**config.mk**
```make
export PLATFORM = asap7
export DESIGN_NAME = adc_uart_streamer
export DESIGN_NICKNAME = d
export VERILOG_FILES = /design/src/rtl/adc_uart_pkg.sv /design/src/rtl/adc_uart_streamer_period_tick_gen.sv /design/src/rtl/adc_uart_streamer.sv
export SDC_FILE = /design/constraint.sdc
export NUM_CORES = 1
export LEC_CHECK = 0
export ABC_AREA = 1
export BUFFER_PORTS_ARGS = -buffer_cell BUFx4_ASAP7_75t_R
export CORE_MARGIN = 2.5
export CORE_UTILIZATION = 50
export CORNER = WC
export DETAILED_ROUTE_END_ITERATION = 8
export PLACE_DENSITY = 0.68
export SYNTH_ARGS = -nofsm -noshare
export SYNTH_HDL_FRONTEND = slang
export SYNTH_HIERARCHICAL = 1
export SYNTH_MINIMUM_KEEP_SIZE = 0
export SYNTH_SLANG_ARGS = --single-unit
```
**constraint.sdc**
```tcl
# times in ps, capacitances in fF
create_clock -name i_clk -period 975 [get_ports i_clk]
set_clock_uncertainty 5 [all_clocks]
set_input_delay 48.75 -clock i_clk [delete_from_list [all_inputs] [get_ports i_clk]]
set_output_delay 48.75 -clock i_clk [all_outputs]
set_load 1 [all_outputs]
```
**src/rtl/adc_uart_pkg.sv**
```systemverilog
// Shared definitions for the ADC-to-UART text streamer: ASCII constants,
// FSM state and frame-phase enums, and a nibble-to-hex-character helper.
package adc_uart_pkg;

    localparam logic [7:0] COLON   = 8'h3A;
    localparam logic [7:0] COMMA   = 8'h2C;
    localparam logic [7:0] CR      = 8'h0D;
    localparam logic [7:0] LF      = 8'h0A;
    localparam logic [7:0] ZERO    = 8'h30;
    localparam logic [7:0] A_UPPER = 8'h41;

    // Main controller states.
    typedef enum logic [2:0] {
        ST_IDLE,
        ST_REQ,
        ST_CONV,
        ST_LOAD,
        ST_ACK,
        ST_DONE
    } state_e;

    // Which character of the frame text is being sent.
    typedef enum logic [2:0] {
        PH_CHAN,
        PH_COLON,
        PH_DIGIT,
        PH_COMMA,
        PH_CR,
        PH_LF
    } phase_e;

    // Uppercase ASCII hex digit for a 4-bit value.
    function automatic logic [7:0] nib2hex(input logic [3:0] nib);
        if (nib < 4'd10) begin
            return ZERO + {4'h0, nib};
        end else begin
            return A_UPPER + {4'h0, nib} - 8'd10;
        end
    endfunction

endpackage

```
**src/rtl/adc_uart_streamer_period_tick_gen.sv**
```systemverilog
// Free-running period counter producing a one-cycle tick at each wrap.
module period_tick_gen #(
    parameter int PERIOD_CYCLES = 50000000
) (
    input  logic i_clk,
    input  logic i_rst_n,
    output logic o_tick
);

    localparam int CNT_W = $clog2(PERIOD_CYCLES);
    localparam logic [CNT_W-1:0] LAST = CNT_W'(PERIOD_CYCLES - 1);

    logic [CNT_W-1:0] cnt_q;
    logic [CNT_W-1:0] cnt_d;

    // Next count: wrap to zero after the last cycle of the period.
    always_comb begin
        cnt_d = (cnt_q == LAST) ? '0 : cnt_q + 1'b1;
    end

    // Counter register; starts at zero out of reset and never stops.
    always_ff @(posedge i_clk or negedge i_rst_n) begin
        if (!i_rst_n) begin
            cnt_q <= '0;
        end else begin
            cnt_q <= cnt_d;
        end
    end

    assign o_tick = (cnt_q == LAST);

endmodule

```
**src/rtl/adc_uart_streamer.sv**
```systemverilog
// Periodic multi-channel ADC sampler that sends each frame of conversions
// as ASCII text ("c:digits,...CRLF") through a UART transmitter handshake.
module adc_uart_streamer
    import adc_uart_pkg::*;
#(
    parameter int DATA_WIDTH    = 12,
    parameter int NUM_CHANNELS  = 4,
    parameter int PERIOD_CYCLES = 50000000,
    parameter int CH_W          = (NUM_CHANNELS > 1) ? $clog2(NUM_CHANNELS) : 1
) (
    input  logic                  i_clk,
    input  logic                  i_rst_n,
    input  logic                  i_enable,
    input  logic                  i_hex_mode,
    output logic                  o_adc_request,
    output logic [CH_W-1:0]       o_adc_channel,
    input  logic                  i_adc_busy,
    input  logic                  i_adc_dv,
    input  logic [DATA_WIDTH-1:0] i_adc_data,
    output logic [7:0]            o_tx_byte,
    output logic                  o_tx_dv,
    input  logic                  i_tx_ack,
    input  logic                  i_tx_done,
    output logic                  o_busy,
    output logic                  o_overrun,
    output logic [15:0]           o_frame_count
);

    // Hex digits cover the sample zero-padded up to a whole nibble.
    localparam int HEX_DIGITS = (DATA_WIDTH + 3) / 4;
    localparam int HEX_W      = 4 * HEX_DIGITS;
    localparam logic [CH_W-1:0] LAST_CH      = CH_W'(NUM_CHANNELS - 1);
    localparam logic [4:0]      LAST_BIN_DIG = 5'(DATA_WIDTH - 1);
    localparam logic [4:0]      LAST_HEX_DIG = 5'(HEX_DIGITS - 1);

    logic tick;

    period_tick_gen #(
        .PERIOD_CYCLES(PERIOD_CYCLES)
    ) u_tick (
        .i_clk  (i_clk),
        .i_rst_n(i_rst_n),
        .o_tick (tick)
    );

    state_e          state_q,     state_d;
    phase_e          phase_q,     phase_d;
    logic [CH_W-1:0] channel_q,   channel_d;
    logic            hex_q,       hex_d;
    logic [HEX_W-1:0] sreg_q,     sreg_d;
    logic [4:0]      digit_q,     digit_d;
    logic [7:0]      tx_byte_q,   tx_byte_d;
    logic            tx_dv_q,     tx_dv_d;
    logic            done_pend_q, done_pend_d;
    logic            overrun_q,   overrun_d;
    logic [15:0]     frame_cnt_q, frame_cnt_d;

    logic       busy;
    logic       last_digit;
    logic [7:0] digit_char;
    logic [7:0] next_char;

    assign busy = (state_q != ST_IDLE);

    // Character selection for the current frame position.
    always_comb begin
        last_digit = hex_q ? (digit_q == LAST_HEX_DIG) : (digit_q == LAST_BIN_DIG);
        if (hex_q) begin
            digit_char = nib2hex(sreg_q[HEX_W-1 -: 4]);
        end else begin
            digit_char = sreg_q[DATA_WIDTH-1] ? (ZERO + 8'd1) : ZERO;
        end
        case (phase_q)
            PH_CHAN:  next_char = nib2hex(4'(channel_q));
            PH_COLON: next_char = COLON;
            PH_DIGIT: next_char = digit_char;
            PH_COMMA: next_char = COMMA;
            PH_CR:    next_char = CR;
            PH_LF:    next_char = LF;
            default:  next_char = 8'h00;
        endcase
    end

    // Frame controller: next state, handshake outputs and frame bookkeeping.
    always_comb begin
        state_d     = state_q;
        phase_d     = phase_q;
        channel_d   = channel_q;
        hex_d       = hex_q;
        sreg_d      = sreg_q;
        digit_d     = digit_q;
        tx_byte_d   = tx_byte_q;
        tx_dv_d     = tx_dv_q;
        done_pend_d = done_pend_q;
        overrun_d   = overrun_q;
        frame_cnt_d = frame_cnt_q;

        // A tick during a frame is lost; remember that it happened.
        if (tick && busy) begin
            overrun_d = 1'b1;
        end

        case (state_q)
            ST_IDLE: begin
                if (tick && i_enable) begin
                    state_d   = ST_REQ;
                    hex_d     = i_hex_mode;
                    channel_d = '0;
                    phase_d   = PH_CHAN;
                end
            end
            ST_REQ: begin
                if (i_adc_busy) begin
                    state_d = ST_CONV;
                end
            end
            ST_CONV: begin
                if (i_adc_dv) begin
                    sreg_d  = HEX_W'(i_adc_data);
                    digit_d = '0;
                    state_d = ST_LOAD;
                end
            end
            ST_LOAD: begin
                tx_byte_d = next_char;
                tx_dv_d   = 1'b1;
                state_d   = ST_ACK;
            end
            ST_ACK: begin
                if (i_tx_ack) begin
                    tx_dv_d = 1'b0;
                    // A done arriving with the ack must not be lost.
                    done_pend_d = i_tx_done;
                    state_d     = ST_DONE;
                end
            end
            ST_DONE: begin
                if (i_tx_done || done_pend_q) begin
                    done_pend_d = 1'b0;
                    state_d     = ST_LOAD;
                    case (phase_q)
                        PH_CHAN:  phase_d = PH_COLON;
                        PH_COLON: begin
                            phase_d = PH_DIGIT;
                            digit_d = '0;
                        end
                        PH_DIGIT: begin
                            if (!last_digit) begin
                                digit_d = digit_q + 5'd1;
                                sreg_d  = hex_q ? (sreg_q << 4) : (sreg_q << 1);
                            end else if (channel_q != LAST_CH) begin
                                phase_d = PH_COMMA;
                            end else begin
                                phase_d = PH_CR;
                            end
                        end
                        PH_COMMA: begin
                            channel_d = channel_q + 1'b1;
                            phase_d   = PH_CHAN;
                            state_d   = ST_REQ;
                        end
                        PH_CR:    phase_d = PH_LF;
                        PH_LF: begin
                            state_d     = ST_IDLE;
                            frame_cnt_d = frame_cnt_q + 16'd1;
                        end
                        default:  state_d = ST_IDLE;
                    endcase
                end
            end
            default: state_d = ST_IDLE;
        endcase
    end

    // State and datapath registers.
    always_ff @(posedge i_clk or negedge i_rst_n) begin
        if (!i_rst_n) begin
            state_q     <= ST_IDLE;
            phase_q     <= PH_CHAN;
            channel_q   <= '0;
            hex_q       <= 1'b0;
            sreg_q      <= '0;
            digit_q     <= '0;
            tx_byte_q   <= 8'h00;
            tx_dv_q     <= 1'b0;
            done_pend_q <= 1'b0;
            overrun_q   <= 1'b0;
            frame_cnt_q <= 16'h0000;
        end else begin
            state_q     <= state_d;
            phase_q     <= phase_d;
            channel_q   <= channel_d;
            hex_q       <= hex_d;
            sreg_q      <= sreg_d;
            digit_q     <= digit_d;
            tx_byte_q   <= tx_byte_d;
            tx_dv_q     <= tx_dv_d;
            done_pend_q <= done_pend_d;
            overrun_q   <= overrun_d;
            frame_cnt_q <= frame_cnt_d;
        end
    end

    assign o_adc_request = (state_q == ST_REQ);
    assign o_adc_channel = channel_q;
    assign o_tx_byte     = tx_byte_q;
    assign o_tx_dv       = tx_dv_q;
    assign o_busy        = busy;
    assign o_overrun     = overrun_q;
    assign o_frame_count = frame_cnt_q;

endmodule

```
**Word level (Yosys, flattened, before mapping)**

Index checks and enable logic that the tools add are counted.

- $add $sub $neg: 8
- Order comparisons: 1
- Equality and inequality tests: 26
- Muxes and demuxes: 39
- Reduce and logical (&&, ||, !) cells: 20

Operator list:

| cell | number |
|---|---|
| 12-bit 2-to-1 mux | 5 |
| 8-bit case mux with 6 select lines | 1 |
| 3-bit 2-to-1 mux | 9 |
| 26-bit by 1-bit adder with 26-bit output (second input constant) | 1 |
| 26-bit == test (second input constant) | 1 |
| 26-bit 2-to-1 mux | 1 |
| 12-bit case mux with 2 select lines | 1 |
| 5-bit case mux with 2 select lines | 2 |
| 5-bit AND reduction | 4 |
| 3-bit case mux with 6 select lines | 1 |
| 16-bit by 1-bit adder with 16-bit output (second input constant) | 1 |
| 8-bit 2-to-1 mux | 2 |
| 5-bit 2-to-1 mux | 3 |
| 3-bit case mux with 5 select lines | 1 |
| 2-bit != test (second input constant) | 7 |
| 3-bit by 2-bit == test with 1-bit output (second input constant) | 4 |
| 3-bit == test (second input constant) | 4 |
| 7-bit by 4-bit adder with 8-bit output (first input constant) | 1 |
| 2-bit case mux with 2 select lines | 2 |
| 2-bit nonzero test | 4 |
| 8-bit by 4-bit subtractor with 8-bit output (second input constant) | 1 |
| 6-bit by 2-bit adder with 7-bit output (first input constant) | 1 |
| 6-bit by 4-bit adder with 7-bit output (first input constant) | 1 |
| 3-bit by 1-bit == test with 1-bit output (second input constant) | 2 |
| other kinds (21) | 34 |

- Register bits after elaboration: 79
- Bits of input ports: 20
- Output and inout port bits: 30
- Logic and storage cells: 106

**Logic depth before layout (Yosys ltp)**

- Word-level depth: 6
- Gate-level depth with buffers: 12
- Mapped depth without buffers: 12

**Cells and area by module**

The synthesis kept the hierarchy.

Modules (own cells, without submodules):

| module | times used | cells an instance | area an instance (µm²) | seq. area each (µm²) |
|---|---|---|---|---|
| adc_uart_streamer | 1 | 399 | 52.313 | 19.712 |
| period_tick_gen | 1 | 187 | 27.221 | 9.856 |

**Worst setup path before layout**

No wires, ideal clock.

- Kind: reg-to-reg
- From: register u_tick.cnt_q[4]
- To: register phase_q[0]
- Setup time: 36.2 ps
- Data arrival time: 508.1 ps
- Required time: 933.8 ps
- Slack: 425.6 ps
- Cell stages (with the launch flop): 13
- Path buffers: 0
- Clock period less this slack: 549.4 ps
- Cells stage by stage: DFFASRHQNx1 > NOR2x2 > NAND3x2 > INVx1 > NAND3x1 > NOR2x1 > NAND2x1 > NAND2x1 > NAND2x1 > NOR2x1 > NAND2x1 > NAND2x1 > NAND2x1

- Word-level cells in the longest chain between the ends: 4

Ends and longest elaborated chain:

| what | line | RTL |
|---|---|---|
| start, declared | adc_uart_streamer_period_tick_gen.sv:13 | `logic [CNT_W-1:0] cnt_q;` |
| start signal, assigned | adc_uart_streamer_period_tick_gen.sv:26 | `cnt_q <= cnt_d;` |
| 26-bit == test | adc_uart_streamer_period_tick_gen.sv:30 | `assign o_tick = (cnt_q == LAST);` |
| named net tick | adc_uart_streamer.sv:36 | `logic tick;` |
| 1-bit logical AND | adc_uart_streamer.sv:105 | `if (tick && i_enable) begin` |
| 2-bit != test (no source line) | - |  |
| 5-bit AND reduction (no source line) | - |  |
| end signal, assigned | adc_uart_streamer.sv:191 | `phase_q <= phase_d;` |
| end, declared | adc_uart_streamer.sv:47 | `phase_e phase_q, phase_d;` |

The timed path passes the listed nets, and every way through them passes these cells.
A chain may end at the register's enable or synchronous reset.

**Worst setup path after layout**

- From: register state_q[0]
- To: register sreg_q[8]

- Word-level cells in the longest chain between the ends: 3
- Elaborated cells on any way between the ends: 9
- Classes of those cells: 6 x eq/ne; 1 x mux; 2 x reduce/logical

Ends and longest elaborated chain:

| what | line | RTL |
|---|---|---|
| start, declared | adc_uart_streamer.sv:46 | `state_e state_q, state_d;` |
| start signal, assigned | adc_uart_streamer.sv:190 | `state_q <= state_d;` |
| 3-bit == test / 3-bit by 2-bit == test with 1-bit output (equally long branches) | adc_uart_streamer.sv:103 | `case (state_q)` |
| 2-bit != test (no source line) / 2-bit nonzero test (equally long branches) | - |  |
| 5-bit AND reduction (no source line) | - |  |
| end signal, assigned | adc_uart_streamer.sv:194 | `sreg_q <= sreg_d;` |
| end, declared | adc_uart_streamer.sv:50 | `logic [HEX_W-1:0] sreg_q, sreg_d;` |

Several ways; a longest one is shown, not always the timed one.

==> results.json <==
{
  "status": "complete, no violations",
  "finalCritPeriodShare_pct": 67.43,
  "initial_core_util_pct": 52.25,
  "slew_headroom_pct": 31.48,
  "endpoint_kind": "flop",
  "hold_depth": 4,
  "drv_cap": 0,
  "synth_cells": 586,
  "timing.final.ws_setup_ps": 317.6,
  "p_int_mw": 0.1336,
  "antenna_cells": 0,
  "grt_max_degree": 47,
  "setup_tns_ps": 0,
  "vias": 5216,
  "hold_ws_ps": 6.117,
  "tightest_slew_ps": 219.3,
  "core_um2": 152.2,
  "min_to": "sreg_q[1]",
  "synth_ff_type": "DFFASRHQNx1",
  "fin_util_pct": 59.95,
  "cts.path.max_buffers": 2,
  "fmax_mhz": 1521,
  "cp_slowest_cell": "DFFASRHQNx1",
  "setup_viol": 0,
  "io_buffers": 48,
  "rrSetupSlack_ps": 318,
  "pre_cts_ws_ps": 333.3,
  "grt_pass1_wl_mm": 2.446,
  "fin_crit_ps": 657.4,
  "crit_chain": "INVx4 -> NAND2x2 -> NOR2x2 -> BUFx2 -> NAND2x1 -> INVx1 -> NOR2x2 -> INVx3 -> OAI21x1",
  "ir_drop_v": 0.0009665,
  "drive_gt1_share_pct": 23.47,
  "yosysWarnings": 33,
  "drc": 0,
  "min_path_type": "primary input to flop",
  "crit_arrival_ps": 741,
  "slew_viol_final": 0,
  "ys_ff_latch": 78,
  "area_growth_pct": 14.74,
  "dp_hpwl_mm": 1.155,
  "final_net_count": 735,
  "cts.sinks": 78,
  "fp-row-count": 45,
  "numCtsBuffers": 9,
  "fp.dieH_um": 17.61,
  "fillers": 865,
  "wl_per_cell_um": 1.840,
  "synth-seq-area-share_pct": 37.18,
  "gr-usage-all-layers_pct": 6.015,
  "h-tree-depth": 3,
  "yosysUniqueCellTypes": 39,
  "r2r_end": "sreg_q[8]",
  "layout_common_cells": "NAND2x1 (78), DFFASRHQNx1 (78), TIEHIx1 (78)",
  "drtAntennaViolNets": 0,
  "power_leakage_nw": 958.9,
  "dieArea_um2": 310.2,
  "cts_tree": "built",
  "ioPinCount": 50,
  "synth-async-reset-ratio_pct": 100.0,
  "clock_latency_ps": 96,
  "drt_iter0_markers": 77,
  "min-delay-start": "i_adc_data[1]",
  "rsz0062_at_grt": "false",
  "cts_root_buf": "BUFx4",
  "crit_fanout": 26,
  "p_sw_mw": 0.1002,
  "finalHoldViolations": 0,
  "power_frac_comb_pct": 44.8,
  "required_ps": 1059,
  "cpPeakStageDelay_ps": 125,
  "avgSynthCellArea_um2": 0.1357,
  "rr_worst_depth": 9,
  "die_x_um": 17.61,
  "first_pass_iters": 2,
  "grt_pass1_vias": 4883,
  "powerDensity_mw_per_mm2": 2572,
  "postCtsSetupBuffers": 0,
  "gp_congestion": 0.5422,
  "clk_pin_slew_ps": 41,
  "p_seq_share_pct": 35.2,
  "wirelength_mm": 1.490,
  "r2r-start": "state_q[0]",
  "p_total_mw": 0.2347,
  "synth_area_um2": 79.53,
  "crit_type": "flop to flop",
  "sw_frac_of_total_pct": 42.68,
  "start_kind": "flop",
  "crit_top_cell": "NOR2x2",
  "vias_per_cell": 6.440,
  "clockPowerShare_pct": 20.0,
  "overflow": 0
}
==> synth_stat cells, types with 2 or more instances <==
| cell type | instances | share of area, % |
|---|---|---|
| AND2x2 | 22 | 2.4 |
| AND2x4 | 2 | 0.37 |
| AND3x1 | 13 | 1.4 |
| AND4x1 | 5 | 0.64 |
| AO21x1 | 34 | 3.7 |
| AOI211x1 | 2 | 0.44 |
| AOI21x1 | 13 | 1.9 |
| AOI22x1 | 3 | 0.55 |
| BUFx2 | 6 | 0.55 |
| BUFx3 | 5 | 0.55 |
| BUFx4f | 5 | 0.73 |
| DFFASRHQNx1 | 78 | 37 |
| INVx1 | 75 | 4.1 |
| INVx2 | 2 | 0.15 |
| NAND2x1 | 78 | 8.6 |
| NAND2x2 | 8 | 1.5 |
| NAND3x1 | 21 | 4.2 |
| NOR2x1 | 76 | 8.4 |
| NOR2x2 | 15 | 2.7 |
| NOR3x1 | 7 | 1.4 |
| OA211x2 | 2 | 0.29 |
| OA21x2 | 6 | 0.77 |
| OAI21x1 | 57 | 8.4 |
| OR3x1 | 6 | 0.66 |
| OR4x1 | 2 | 0.26 |
| TIEHIx1 | 2 | 0.11 |
| XNOR2x2 | 5 | 1.0 |
| XOR2x2 | 25 | 5.0 |
==> through the flow <==
| stage | instances | cell area [um^2] |
|---|---|---|
| 6_report | 810 | 91.26 |
| 5_1_grt | 810 | 91.26 |
| 4_1_cts | 810 | 91.26 |
| 3_5_place_dp | 785 | 88.76 |
| 3_3_place_gp | 785 | 88.76 |
| 2_1_floorplan | 662 | 82.86 |
==> timing repair <==
| action | 4_1_cts | 5_1_grt |
|---|---|---|
| gates resized for setup | 0 | 0 |
| hold buffers | 9 | 0 |
| hold endpoints to repair | 55 | 0 |
==> worst max path at each step <==
stage                    startpoint  slack [ps]    endpoint  cells past startpoint
global placement         state_q[0]         349  sreg_q[10]                      9
global route             state_q[0]         286   sreg_q[8]                      9
CTS                      state_q[0]         325   sreg_q[8]                      9
floorplan           u_tick/cnt_q[4]         426  phase_q[0]                     12
finish                   state_q[0]         318   sreg_q[8]                      9
detailed placement       state_q[0]         333   sreg_q[8]                      9
==> cell type report <==
type                       instances  area, um^2  share of cell area [%]
clock inverter                     6      0.7436                  0.8148
tap                               90       2.624                   2.876
timing repair buffer              60       5.774                   6.327
tie                               79       3.455                   3.787
multi-input combinational        407       44.32                   48.57
inverter                          80       3.674                   4.026
clock buffer                      10       1.094                   1.198
sequential                        78       29.57                   32.40
==> cell families (layout without fill, tap and decap cells) <==
logic type,Yosys count,count (layout),synth area share [%]
AND/OR/NAND/NOR,257,257,33.05
AO/OA/AOI/OAI,118,118,16.19
buffers and inverters,98,156,6.929
flip-flops,78,78,37.18
XOR/XNOR,32,32,6.489
other,3,79,0.1650
==> critical path: cells and delay by family, from the launching register on <==
kind                   cells  cell delay (ps)
AND/OR/NAND/NOR            4              164
buffers and inverters      4              314
flip-flops                 1              125
AO/OA/AOI/OAI              1               23
==> power by group through the flow <==
stage / clock network (mW) / registers (mW) / logic [mW]
after floorplan: 0 / 0.0825 / 0.0872
after global placement: 0 / 0.0840 / 0.104
after detailed placement: 0 / 0.0844 / 0.105
after CTS: 0.0477 / 0.0826 / 0.106
after global routing: 0.0501 / 0.0835 / 0.112
final: 0.0469 / 0.0826 / 0.105
==> registers in the layout, indices dropped and copies added (netlist names) <==
register       flops
o_tx_dv            1
o_adc_channel      2
done_pend_q        1
o_frame_count     16
sreg_q            12
hex_q              1
u_tick/cnt_q      26
state_q            3
o_overrun          1
phase_q            3
digit_q            5
o_tx_byte          7
==> per-layer routing <==
metal  wire, um  global-route usage (%)
M7            0                       0
M6            0                       0
M5           43                   1.786
M4          113                   1.405
M3          688                   11.21
M2          644                   14.90
No activity file was read; power rests on OpenSTA's default activity.
